**src/rtl/sad_window_unit.sv**
```systemverilog
// Purpose: SAD of a ROWS-row reference-frame block against a ROWS-row search-window block, fed by load shift strobes.
// Latency: zero; SAD_value/SAD_valid are combinational from inputs and state, rows and counters commit on Clk rise.
// Backpressure: none; shifts are accepted every cycle. Optional macro SAD_FILL_GUARD_EN forces all-ones until filled.
module sad_window_unit #(
    parameter int ROWS = 4
) (
    input  logic        Clk,
    input  logic        Reset,
    input  logic [31:0] MEM_SAD_ReadData,
    input  logic        frame_shift,
    input  logic        window_shift,
    output logic [31:0] SAD_value,
    output logic        SAD_valid
);

    // Fill counter wide enough to hold ROWS (3 bits for ROWS=4).
    localparam int CW = $clog2(ROWS + 1);
    // Sum width covering ROWS*4 pixels of 255 each (12 bits for ROWS=4).
    localparam int SW = $clog2(ROWS * 4 * 255 + 1);
    localparam logic [CW-1:0] FULL = CW'(ROWS);

    logic [31:0]   frame  [ROWS];
    logic [31:0]   window [ROWS];
    logic [CW-1:0] fcnt;
    logic [CW-1:0] wcnt;

    logic [31:0]   nf [ROWS];
    logic [31:0]   nw [ROWS];
    logic [CW-1:0] nfcnt;
    logic [CW-1:0] nwcnt;
    logic [SW-1:0] sad_sum;

    // Next block contents and fill counts: shift on strobe, hold otherwise, cleared while Reset is high.
    always_comb begin
        nf    = frame;
        nw    = window;
        nfcnt = fcnt;
        nwcnt = wcnt;
        if (frame_shift) begin
            for (int i = 0; i < ROWS - 1; i++) begin
                nf[i] = frame[i+1];
            end
            nf[ROWS-1] = MEM_SAD_ReadData;
            if (fcnt != FULL) begin
                nfcnt = fcnt + CW'(1);
            end
        end
        if (window_shift) begin
            for (int i = 0; i < ROWS - 1; i++) begin
                nw[i] = window[i+1];
            end
            nw[ROWS-1] = MEM_SAD_ReadData;
            if (wcnt != FULL) begin
                nwcnt = wcnt + CW'(1);
            end
        end
        if (Reset) begin
            for (int i = 0; i < ROWS; i++) begin
                nf[i] = '0;
                nw[i] = '0;
            end
            nfcnt = '0;
            nwcnt = '0;
        end
    end

    // Sum of unsigned absolute pixel differences over the post-update blocks; column 0 is the top byte.
    always_comb begin
        logic [7:0] a;
        logic [7:0] b;
        logic [7:0] d;
        sad_sum = '0;
        a       = '0;
        b       = '0;
        d       = '0;
        for (int r = 0; r < ROWS; r++) begin
            for (int c = 0; c < 4; c++) begin
                a = nf[r][31 - 8*c -: 8];
                b = nw[r][31 - 8*c -: 8];
                d = (a > b) ? (a - b) : (b - a);
                sad_sum = sad_sum + SW'(d);
            end
        end
    end

    // Result is valid only once both blocks hold ROWS words loaded since Reset.
    always_comb begin
        SAD_valid = (nfcnt == FULL) && (nwcnt == FULL);
`ifdef SAD_FILL_GUARD_EN
        SAD_value = SAD_valid ? {{(32-SW){1'b0}}, sad_sum} : 32'hFFFF_FFFF;
`else
        SAD_value = {{(32-SW){1'b0}}, sad_sum};
`endif
    end

    // Commit block rows and fill counters; Reset wins over any strobe.
    always_ff @(posedge Clk) begin
        if (Reset) begin
            for (int i = 0; i < ROWS; i++) begin
                frame[i]  <= '0;
                window[i] <= '0;
            end
            fcnt <= '0;
            wcnt <= '0;
        end else begin
            frame  <= nf;
            window <= nw;
            fcnt   <= nfcnt;
            wcnt   <= nwcnt;
        end
    end

endmodule

```
**config.mk**
```make
export PLATFORM = asap7
export DESIGN_NAME = sad_window_unit
export DESIGN_NICKNAME = d
export VERILOG_FILES = /design/src/rtl/sad_window_unit.sv
export SDC_FILE = /design/constraint.sdc
export NUM_CORES = 1
export LEC_CHECK = 0
export ABC_AREA = 1
export CORE_UTILIZATION = 38
export CORNER = TC
export DETAILED_ROUTE_END_ITERATION = 12
export DONT_BUFFER_PORTS = 1
export PLACE_DENSITY = 0.57
export SETUP_SLACK_MARGIN = 30.0
export SLEW_MARGIN = 20
export SYNTH_ARGS = -nofsm -noshare
export SYNTH_HDL_FRONTEND = slang
export SYNTH_SLANG_ARGS = --single-unit
export TNS_END_PERCENT = 1
```
**constraint.sdc**
```tcl
# times in ps, capacitances in fF
create_clock -name Clk -period 1670 [get_ports Clk]
set_input_delay 167 -clock Clk [delete_from_list [all_inputs] [get_ports Clk]]
set_output_delay 167 -clock Clk [all_outputs]
set_load 3 [all_outputs]
```
* After elaboration in Yosys (flattened, before gate mapping) *
Cells that the tools add are included.

word-level totals
  flip-flop bits (word level) = 262
  output and inout port bits = 33

operators by class
  add/subtract/negate cells = 49
  order comparisons = 16
  equality and inequality tests = 4
  mux-type cells = 26
  reduce and logical (&&, ||, !) cells = 1

operators with widths
  operator               count
  $mux W128              4
  $sub A8 B8 Y8          32
  $add A12 B8 Y12        11
  $gt A8 B8 Y1           16
  $mux W8                16
  $mux W3                6
  $add A11 B8 Y12        1
  $add A10 B8 Y11        1
  $add A9 B8 Y10         1
  $add A8 B8 Y9          1
  $add A3 B1 Y3 const B  2
  $eq A3 B3 Y1 const B   2
  $ne A3 B3 Y1 const B   2
  $logic_and A1 B1 Y1    1

* Depth between registers and ports, before layout *
Gate-level depths: netlist (run 1).

  depth in word-level cells = 19
  mapped depth = 39

* Worst setup path before layout (run 1) *
No wires, ideal clock.

  path type = input -> output
  start = input port window_shift
  end = output port SAD_value[10]
  arrival = 1113.3 ps
  slack = 389.7 ps
  stages on the path = 33
  buffers on the path = 4
  cells stage by stage = BUFx6f BUFx12f BUFx6f BUFx6f OAI21x1 XNOR2x2 INVx1 NOR2x1 AOI21x1 OAI21x1 NAND3x1 NAND2x1 XOR2x2 FAx1 INVx1 FAx1 INVx1 FAx1 INVx1 FAx1 INVx1 FAx1 INVx1 FAx1 INVx1 FAx1 INVx1 AO21x1 AO21x1 AOI221x1 NOR2x1 OAI22x1 XNOR2x2

on the way
  cells in the longest elaborated chain, start to end = 19
  elaborated cells on any way between the ends = 81

ends and longest elaborated chain
  what                                                  line  text
  from (decl)                                           11    input logic window_shift,
  $mux W128 (*)                                         48    if (window_shift) begin
  $mux W128 (*)                                         57    if (Reset) begin
  $sub A8 B8 Y8 / $gt A8 B8 Y1 (equally long branches)  80    d = (a > b) ? (a - b) : (b - a);
  $mux W8                                               80
  $add A8 B8 Y9                                         81    sad_sum = sad_sum + SW'(d);
  $add A9 B8 Y10                                        81
  $add A10 B8 Y11                                       81
  $add A11 B8 Y12                                       81
  $add A12 B8 Y12 (10 in series)                        81
  $add A12 B8 Y12 (*)                                   81
  to (decl)                                             12    output logic [31:0] SAD_value,

Mark *: on every way between the ends. The rest lies on a longest branch, timed or not.

* Worst setup path in the final report (run 1) *
  start = input port frame_shift
  end = output port SAD_value[10]

on the way
  cells in the longest elaborated chain, start to end = 19
  elaborated cells on any way between the ends = 81

ends and longest elaborated chain
  what                                                  line  text
  from (decl)                                           10    input logic frame_shift,
  $mux W128 (*)                                         39    if (frame_shift) begin
  $mux W128 (*)                                         57
  $sub A8 B8 Y8 / $gt A8 B8 Y1 (equally long branches)  80
  $mux W8                                               80
  $add A8 B8 Y9                                         81
  $add A9 B8 Y10                                        81
  $add A10 B8 Y11                                       81
  $add A11 B8 Y12                                       81
  $add A12 B8 Y12 (10 in series)                        81
  $add A12 B8 Y12 (*)                                   81

Marked as above.

==> results.json, run 1 <==
{
  "status": "finished clean",
  "hold_class": "flop to flop",
  "syn_area_um2": 413,
  "fin_crit_ps": 1571,
  "cts_tree": "built",
  "coreArea_um2": 1080,
  "post-route-drc-count": 0,
  "ant_nets": 0,
  "hpwl_mm": 7.02,
  "start_kind": "input port",
  "yosysTopAreaCell": "DFFHQNx1",
  "root_buffer": "BUFx8",
  "tightest_slew_ps": 266,
  "die_w_um": 35.0,
  "drt_iter0_drc": 350,
  "fillers": 5509,
  "cts_sinks": 262,
  "synth-seq-area-share_pct": 18.5,
  "synth-seq-cells": 262,
  "fin_util_pct": 38.8,
  "slew_violations": 0,
  "cts_max_path_buffers": 3,
  "hold_viol": 0,
  "m2_length_mm": 3.78,
  "mostFrequentLayoutCell": "NAND2x1",
  "maxCapViolations": 0,
  "cp_slowest_cell": "FAx1",
  "grt_start_max_net_pins": 160,
  "cp_max_fo": 88,
  "layout-drive-gt1-share_pct": 15.8,
  "numCtsBuffers": 19,
  "clk_latency_ps": 95,
  "rows": 121,
  "wl_m3_mm": 4.32,
  "setup_tns_ps": 0,
  "grt_pass1_vias": 24300,
  "m4_length_um": 381,
  "synth_cell_types": 42,
  "drt_pass1_iterations": 4,
  "cts.clk_slew.worst_paths_ps": 16,
  "htree_levels": 1,
  "max_stage_delay_ps": 80,
  "setup.worst_path.class": "input port to output pin",
  "cp.arrival_ps": 1404,
  "skew_ps": 9.74,
  "die_area_um2": 1220,
  "avgSynthCellArea_um2": 0.113,
  "required_ps": 1503,
  "relSlewSlack_pct": 17.0,
  "fin_crit_sh_pct": 94.1,
  "yosys.area.top_type_share_pct": 18.5,
  "final_cells": 3883,
  "ios": 69,
  "yosys_most_used_dff": "DFFHQNx1",
  "synth-async-reset-ratio_pct": 0,
  "area_delta_synth_final_pct": 1.04,
  "initial_utilization_pct": 38.4,
  "fin_nets": 3716,
  "diodes": 0,
  "die_h_um": 35.0,
  "via_per_inst": 6.75,
  "wire_per_inst_um": 2.22,
  "gr-total-overflow": 0,
  "synthTopCellsByArea": "DFFHQNx1 (18%), NAND2x1 (15%), NOR2x1 (8.4%)",
  "port-buffer-count": 0,
  "critPathCaptureType": "output pin",
  "yosysWarnings": 1,
  "grt_setup_unrepaired": "no",
  "grt.total_usage_pct": 8.46,
  "gp_congestion": 0.598,
  "dpl.cell_count": 3842,
  "grt_pass1_wl_mm": 13.3,
  "vias": 26200,
  "setup_viol": 0,
  "max_freq_ghz": 0.637,
  "worst_path_most_repeated_cell": "FAx1",
  "layout_common_cells": "NAND2x1 (708), INVx1 (616), NOR2x1 (398)",
  "wl_mm": 8.62,
  "synthCells": 3646
}
state kept, by name (all words and copies together), names as in the netlist:
name	flops
fcnt	3
frame	128
wcnt	3
window	128
cell type report:
class	instances	area, µm²	area share [%]
multi-input combinational	2515	285	68.2
sequential	262	76.4	18.3
inverter	727	34.1	8.17
tap	303	8.84	2.12
clock buffer	26	6.82	1.63
timing repair buffer	22	4.20	1.01
clock inverter	8	1.56	0.374
tie	20	0.875	0.209
cell usage after synthesis (17+ instances only):
cell,instances
OAI21x1,222
AOI21x1,232
BUFx3,24
AO21x1,159
AND2x2,45
XOR2x2,129
NAND3x1,196
FAx1,113
OA21x2,100
INVx1,616
NOR2x1,398
AOI211x1,21
NAND2x1,708
BUFx4f,21
NOR2x2,20
DFFHQNx1,262
BUFx6f,28
BUFx2,43
NAND2x2,32
NOR3x1,17
AND3x1,30
XNOR2x2,44
INVx2,98
BUFx12f,25
timing repair:
action,in CTS,in global routing
setup buffers,0,2
setup endpoints to repair,0,1
resized for setup,0,7
hold buffers,0,0
cells by family after synthesis:
logic type / count (synthesis) / share of synthesized area [%]
flip-flops: 262 / 18.5
buffers and inverters: 868 / 12.6
other: 1 / 0.0106
adder cells (fa/ha/maj): 116 / 5.68
AO/OA/AOI/OAI: 745 / 19.9
XOR/XNOR: 183 / 7.14
AND/OR/NAND/NOR: 1471 / 36.2
path summary, 6_finish.rpt:
path | startpoint | end | slack [ps] | cells past startpoint
setup / recovery | frame_shift | SAD_value[10] | 99 | 35
hold reg to reg | window[0] | window[0] | 60 | 1
setup reg to reg | wcnt[0] | wcnt[2] | 1500 | 5
hold / removal | window[0] | window[0] | 60 | 1
through the flow:
step	setup WS (ps)	cell area (µm²)	hold slack, ps
after floorplan	390	414	55.8
final	99.3	418	60.4
after detailed placement	150	407	59.0
after global routing	33.1	418	60.9
after CTS	153	415	59.6
after global placement	170	407	60.0
routing by layer:
layer / vias up / global-route usage, % / share of wire (%)
M1: 10700 / - / -
M2: 14700 / 21.1 / 44
M3: 767 / 17.7 / 50
M4: 84 / 1.07 / 4.4
M5: 0 / 0.958 / 1.6
M6: 0 / 0 / 0
M7: - / 0 / 0
critical path: cells and delay by family:
kind	cells	cell delay, ps
AO/OA/AOI/OAI	6	172
adder cells (fa/ha/maj)	7	361
XOR/XNOR	2	85
buffers and inverters	11	305
AND/OR/NAND/NOR	9	227
Power of run 1 is left out: the tool's default activity adds up to more than one toggle a clock period on the data nets, which glitch-free logic cannot reach.
==> run 2: changes to the inputs <==
--- a/constraint.sdc
+++ b/constraint.sdc
@@ -4,2 +4,2 @@
 set_output_delay 167 -clock Clk [all_outputs]
-set_load 3 [all_outputs]
+set_load 10 [all_outputs]
==> results.json, run 2 (synthesis gave the netlist of run 1 again) <==
{
  "status": "finished clean",
  "start_kind": "input port",
  "coreArea_um2": 1080,
  "cts_tree": "built",
  "die_h_um": 35.0,
  "wl_mm": 8.73,
  "setup_tns_ps": 0,
  "reg_top3": "frame x128, window x128",
  "critPathCaptureType": "output pin",
  "gp_congestion": 0.588,
  "cp.arrival_ps": 1404,
  "drt_pass1_iterations": 4,
  "max_freq_ghz": 0.637,
  "via_per_inst": 6.80,
  "fin_crit_ps": 1571,
  "grt_pass1_wl_mm": 13.4,
  "setup.worst_path.class": "input port to output pin",
  "layout_common_cells": "NAND2x1 (708), INVx1 (616), NOR2x1 (398)",
  "fillers": 5523,
  "maxCapViolations": 0,
  "slew_violations": 0,
  "setup_viol": 0,
  "grt_pass1_vias": 24200,
  "rows": 121,
  "initial_utilization_pct": 38.4,
  "skew_ps": 8.91,
  "numCtsBuffers": 20,
  "vias": 26400,
  "drt_iter0_drc": 387,
  "gr-total-overflow": 0,
  "ctsResizeCount": 0,
  "diodes": 0,
  "port-buffer-count": 0,
  "relSlewSlack_pct": 29.0,
  "grt.total_usage_pct": 8.52,
  "clk_latency_ps": 95,
  "post-route-drc-count": 0,
  "die_area_um2": 1220,
  "wire_per_inst_um": 2.25,
  "area_delta_synth_final_pct": 0.822,
  "grt_setup_unrepaired": "no",
  "root_buffer": "BUFx8",
  "cp_max_fo": 110,
  "max_stage_delay_ps": 69,
  "hold_class": "flop to flop",
  "cp_slowest_cell": "FAx1",
  "die_w_um": 35.0,
  "fin_nets": 3716,
  "holdWs_ps": 58.3,
  "fin_ws_ps": 99.0,
  "htree_levels": 1,
  "cts_max_path_buffers": 3,
  "cts_setup_buffers": 0,
  "cts_sinks": 262,
  "pre_cts_ws_ps": 110,
  "mostFrequentLayoutCell": "NAND2x1",
  "dpl_cell_area_um2": 407,
  "worst_path_most_repeated_cell": "FAx1",
  "hold_viol": 0,
  "hold_buffers": 0,
  "cts.clk_slew.worst_paths_ps": 16,
  "tightest_slew_ps": 227,
  "hpwl_mm": 7.14,
  "required_ps": 1503,
  "ant_nets": 0,
  "finalInstanceArea_um2": 417,
  "layout-drive-gt1-share_pct": 15.8,
  "fin_crit_sh_pct": 94.1,
  "ios": 69,
  "grt_start_max_net_pins": 160
}
-- run 2: changes by cell type in the layout (fill, tap and decap cells not counted), sizes merged --
cell | before | now
CKINVDC | 4 | 3
BUF | 48 | 49
-- run 2: per-stage QoR --
step / utilization [%] / instances
after floorplan: - / 3665
after CTS: 38.6 / 3880
final: 38.7 / 3883
after global routing: 38.7 / 3883
after detailed placement: 37.8 / 3845
after global placement: 37.8 / 3845
-- run 2: path summary, 6_finish.rpt --
path / start / cells after the start / to / slack, ps
max reg2reg: fcnt[0] / 5 / fcnt[1] / 1508
min: window[90] / 1 / window[122] / 58
min reg2reg: window[90] / 1 / window[122] / 58
max: frame_shift / 36 / SAD_value[10] / 99
-- run 2: routing by layer --
layer | up-vias | global-route usage (%) | wire length, µm
M1 | 10700 | - | -
M3 | 833 | 18.0 | 4430
M7 | - | 0 | 0
M4 | 83 | 1.22 | 471
M5 | 0 | 0.829 | 99
M6 | 0 | 0 | 0
M2 | 14800 | 21.0 | 3720
-- run 2: final cells by class --
| cell class | count | area [µm²] | share of cell area [%] |
|---|---|---|---|
| clock buffers | 28 | 7.16 | 1.72 |
| clock inverters | 7 | 1.30 | 0.311 |
| inverters | 727 | 33.8 | 8.12 |
| multi-input cells | 2515 | 285 | 68.3 |
| flip-flops and latches | 262 | 76.4 | 18.3 |
| well taps | 303 | 8.84 | 2.12 |
| tie cells | 20 | 0.875 | 0.210 |
| repair buffers | 21 | 3.50 | 0.840 |
-- run 2: worst max-delay path: cells and delay by family --
family          cells  cell delay [ps]
xor+xnor            2               81
simple gates       10              224
buf+inv            11              325
compound gates      6              161
fa+ha+maj           7              353
Power of run 2 is left out for the same reason.
==> run 3: changes to the inputs <==
Settings changed: ABC_AREA 1 to 0, TNS_END_PERCENT 1 to unset.
==> results.json, run 3 <==
{
  "status": "finished, violations left",
  "violations": "slew limit",
  "final_cells": 3024,
  "cp_slowest_cell": "BUFx16f",
  "fin_util_pct": 38.3,
  "hold_start": "frame[122]",
  "synth_cell_types": 45,
  "grt.total_usage_pct": 8.55,
  "synthCells": 2934,
  "htree_levels": 1,
  "slew_violations": 61,
  "drt_pass1_iterations": 5,
  "grt_start_max_net_pins": 218,
  "skew_ps": 8.18,
  "startpoint": "window_shift",
  "clk_latency_ps": 90,
  "area_delta_synth_final_pct": 0.0930,
  "max_freq_ghz": 0.605,
  "avgSynthCellArea_um2": 0.117,
  "cts_sinks": 262,
  "synthTopCellsByArea": "DFFHQNx1 (22%), NAND2x1 (7.6%), FAx1 (6.7%)",
  "tightest_slew_ps": 382,
  "die_area_um2": 1030,
  "synth-async-reset-ratio_pct": 0,
  "diodes": 0,
  "wire_per_inst_um": 2.49,
  "die_h_um": 32.1,
  "initial_utilization_pct": 38.2,
  "port-buffer-count": 0,
  "hold_class": "flop to flop",
  "relSlewSlack_pct": -19.5,
  "setup_viol": 0,
  "grt_setup_unrepaired": "yes",
  "drt_iter0_drc": 512,
  "start_kind": "input port",
  "mostFrequentLayoutCell": "INVx1",
  "fin_nets": 2883,
  "crit_buf_inv": 10,
  "fin_crit_ps": 1654,
  "gr-total-overflow": 0,
  "root_buffer": "BUFx8",
  "cts.clk_slew.worst_paths_ps": 16,
  "layout-drive-gt1-share_pct": 37.0,
  "synth-seq-area-share_pct": 22.2,
  "yosys_most_used_dff": "DFFHQNx1",
  "yosys.area.top_type_share_pct": 22.2,
  "gp_congestion": 0.613,
  "yosysMostFrequentCell": "INVx1",
  "critPathCaptureType": "output pin",
  "yosysWarnings": 1,
  "hpwl_mm": 5.89,
  "maxCapViolations": 0,
  "synth-seq-cells": 262,
  "cp.arrival_ps": 1487,
  "max_stage_delay_ps": 89,
  "cts_max_path_buffers": 3,
  "ant_nets": 0,
  "reg2reg_from": "window[83]",
  "reg_top3": "frame x128, window x128",
  "rows": 111,
  "dpl_cell_area_um2": 334,
  "ios": 69,
  "hold_viol": 0,
  "holdWs_ps": 62.4,
  "numCtsBuffers": 18,
  "layout_common_cells": "INVx1 (451), NAND2x1 (298), DFFHQNx1 (262)",
  "fin_crit_sh_pct": 99.1,
  "cp_max_fo": 122,
  "wl_mm": 7.54,
  "vias": 22300,
  "finalInstanceArea_um2": 344,
  "critical_path.top_delay_family": "adder cells",
  "grt_pass1_wl_mm": 11.3,
  "setup.worst_path.class": "input port to output pin",
  "grt_pass1_vias": 20300,
  "syn_area_um2": 344,
  "die_w_um": 32.1,
  "coreArea_um2": 900,
  "cts_tree": "built",
  "post-route-drc-count": 0,
  "synth_common_cells": "INVx1 (452), NAND2x1 (298), DFFHQNx1 (262), AND2x2 (206), BUFx2 (205)",
  "via_per_inst": 7.37,
  "yosysTopAreaCell": "DFFHQNx1",
  "required_ps": 1503,
  "dpl.cell_count": 2985,
  "worst_path_most_repeated_cell": "INVx1"
}
run 3: final cells by class:
cell class,instances,area (µm²)
Tie cell,20,0.875
Sequential cell,262,76.4
Inverter,459,20.6
Clock buffer,27,6.82
Multi-Input combinational cell,1952,227
Timing Repair Buffer,21,4.23
Tap cell,278,8.11
Clock inverter,5,0.408
Fill cell,4339,555
run 3: what timing repair did:
action                                  CTS  global route
endpoints found under the setup margin    0             5
hold endpoints to repair                  0             0
hold buffers                              0             0
gates resized for setup                   0            11
setup buffers                             0             1
run 3: logic make-up after synthesis:
group / share of synthesized area (%)
XOR/XNOR: 9.62
adder cells (fa/ha/maj): 10.9
flip-flops: 22.2
AO/OA/AOI/OAI: 21.2
buffers and inverters: 11.8
AND/OR/NAND/NOR: 24.2
other: 0.0127
run 3: through the flow:
step	setup WS, ps	setup TNS, ps
floorplan	253	0
global placement	115	0
detailed placement	103	0
CTS	105	0
global route	-22.6	-22.6
finish	15.8	0
run 3: path summary, 6_finish.rpt:
| path | end | slack (ps) | cells after the start |
|---|---|---|---|
| worst min-delay path | frame[122] | 62 | 1 |
| worst max-delay path | SAD_value[10] | 16 | 33 |
| worst max register to register | window[115] | 1492 | 4 |
| worst min register to register | frame[122] | 62 | 1 |
run 3: metal layers:
| layer | up-vias | wire (µm) | GRT usage (%) | share of wire, % |
|---|---|---|---|---|
| M5 | 0 | 125 | 1.09 | 1.7 |
| M6 | 0 | 0 | 0 | 0 |
| M3 | 953 | 3880 | 18.6 | 51 |
| M2 | 12600 | 3020 | 20.0 | 40 |
| M4 | 103 | 518 | 1.52 | 6.9 |
| M7 | - | 0 | 0 | 0 |
| M1 | 8666 | - | - | - |
Power of run 3 is left out for the same reason.
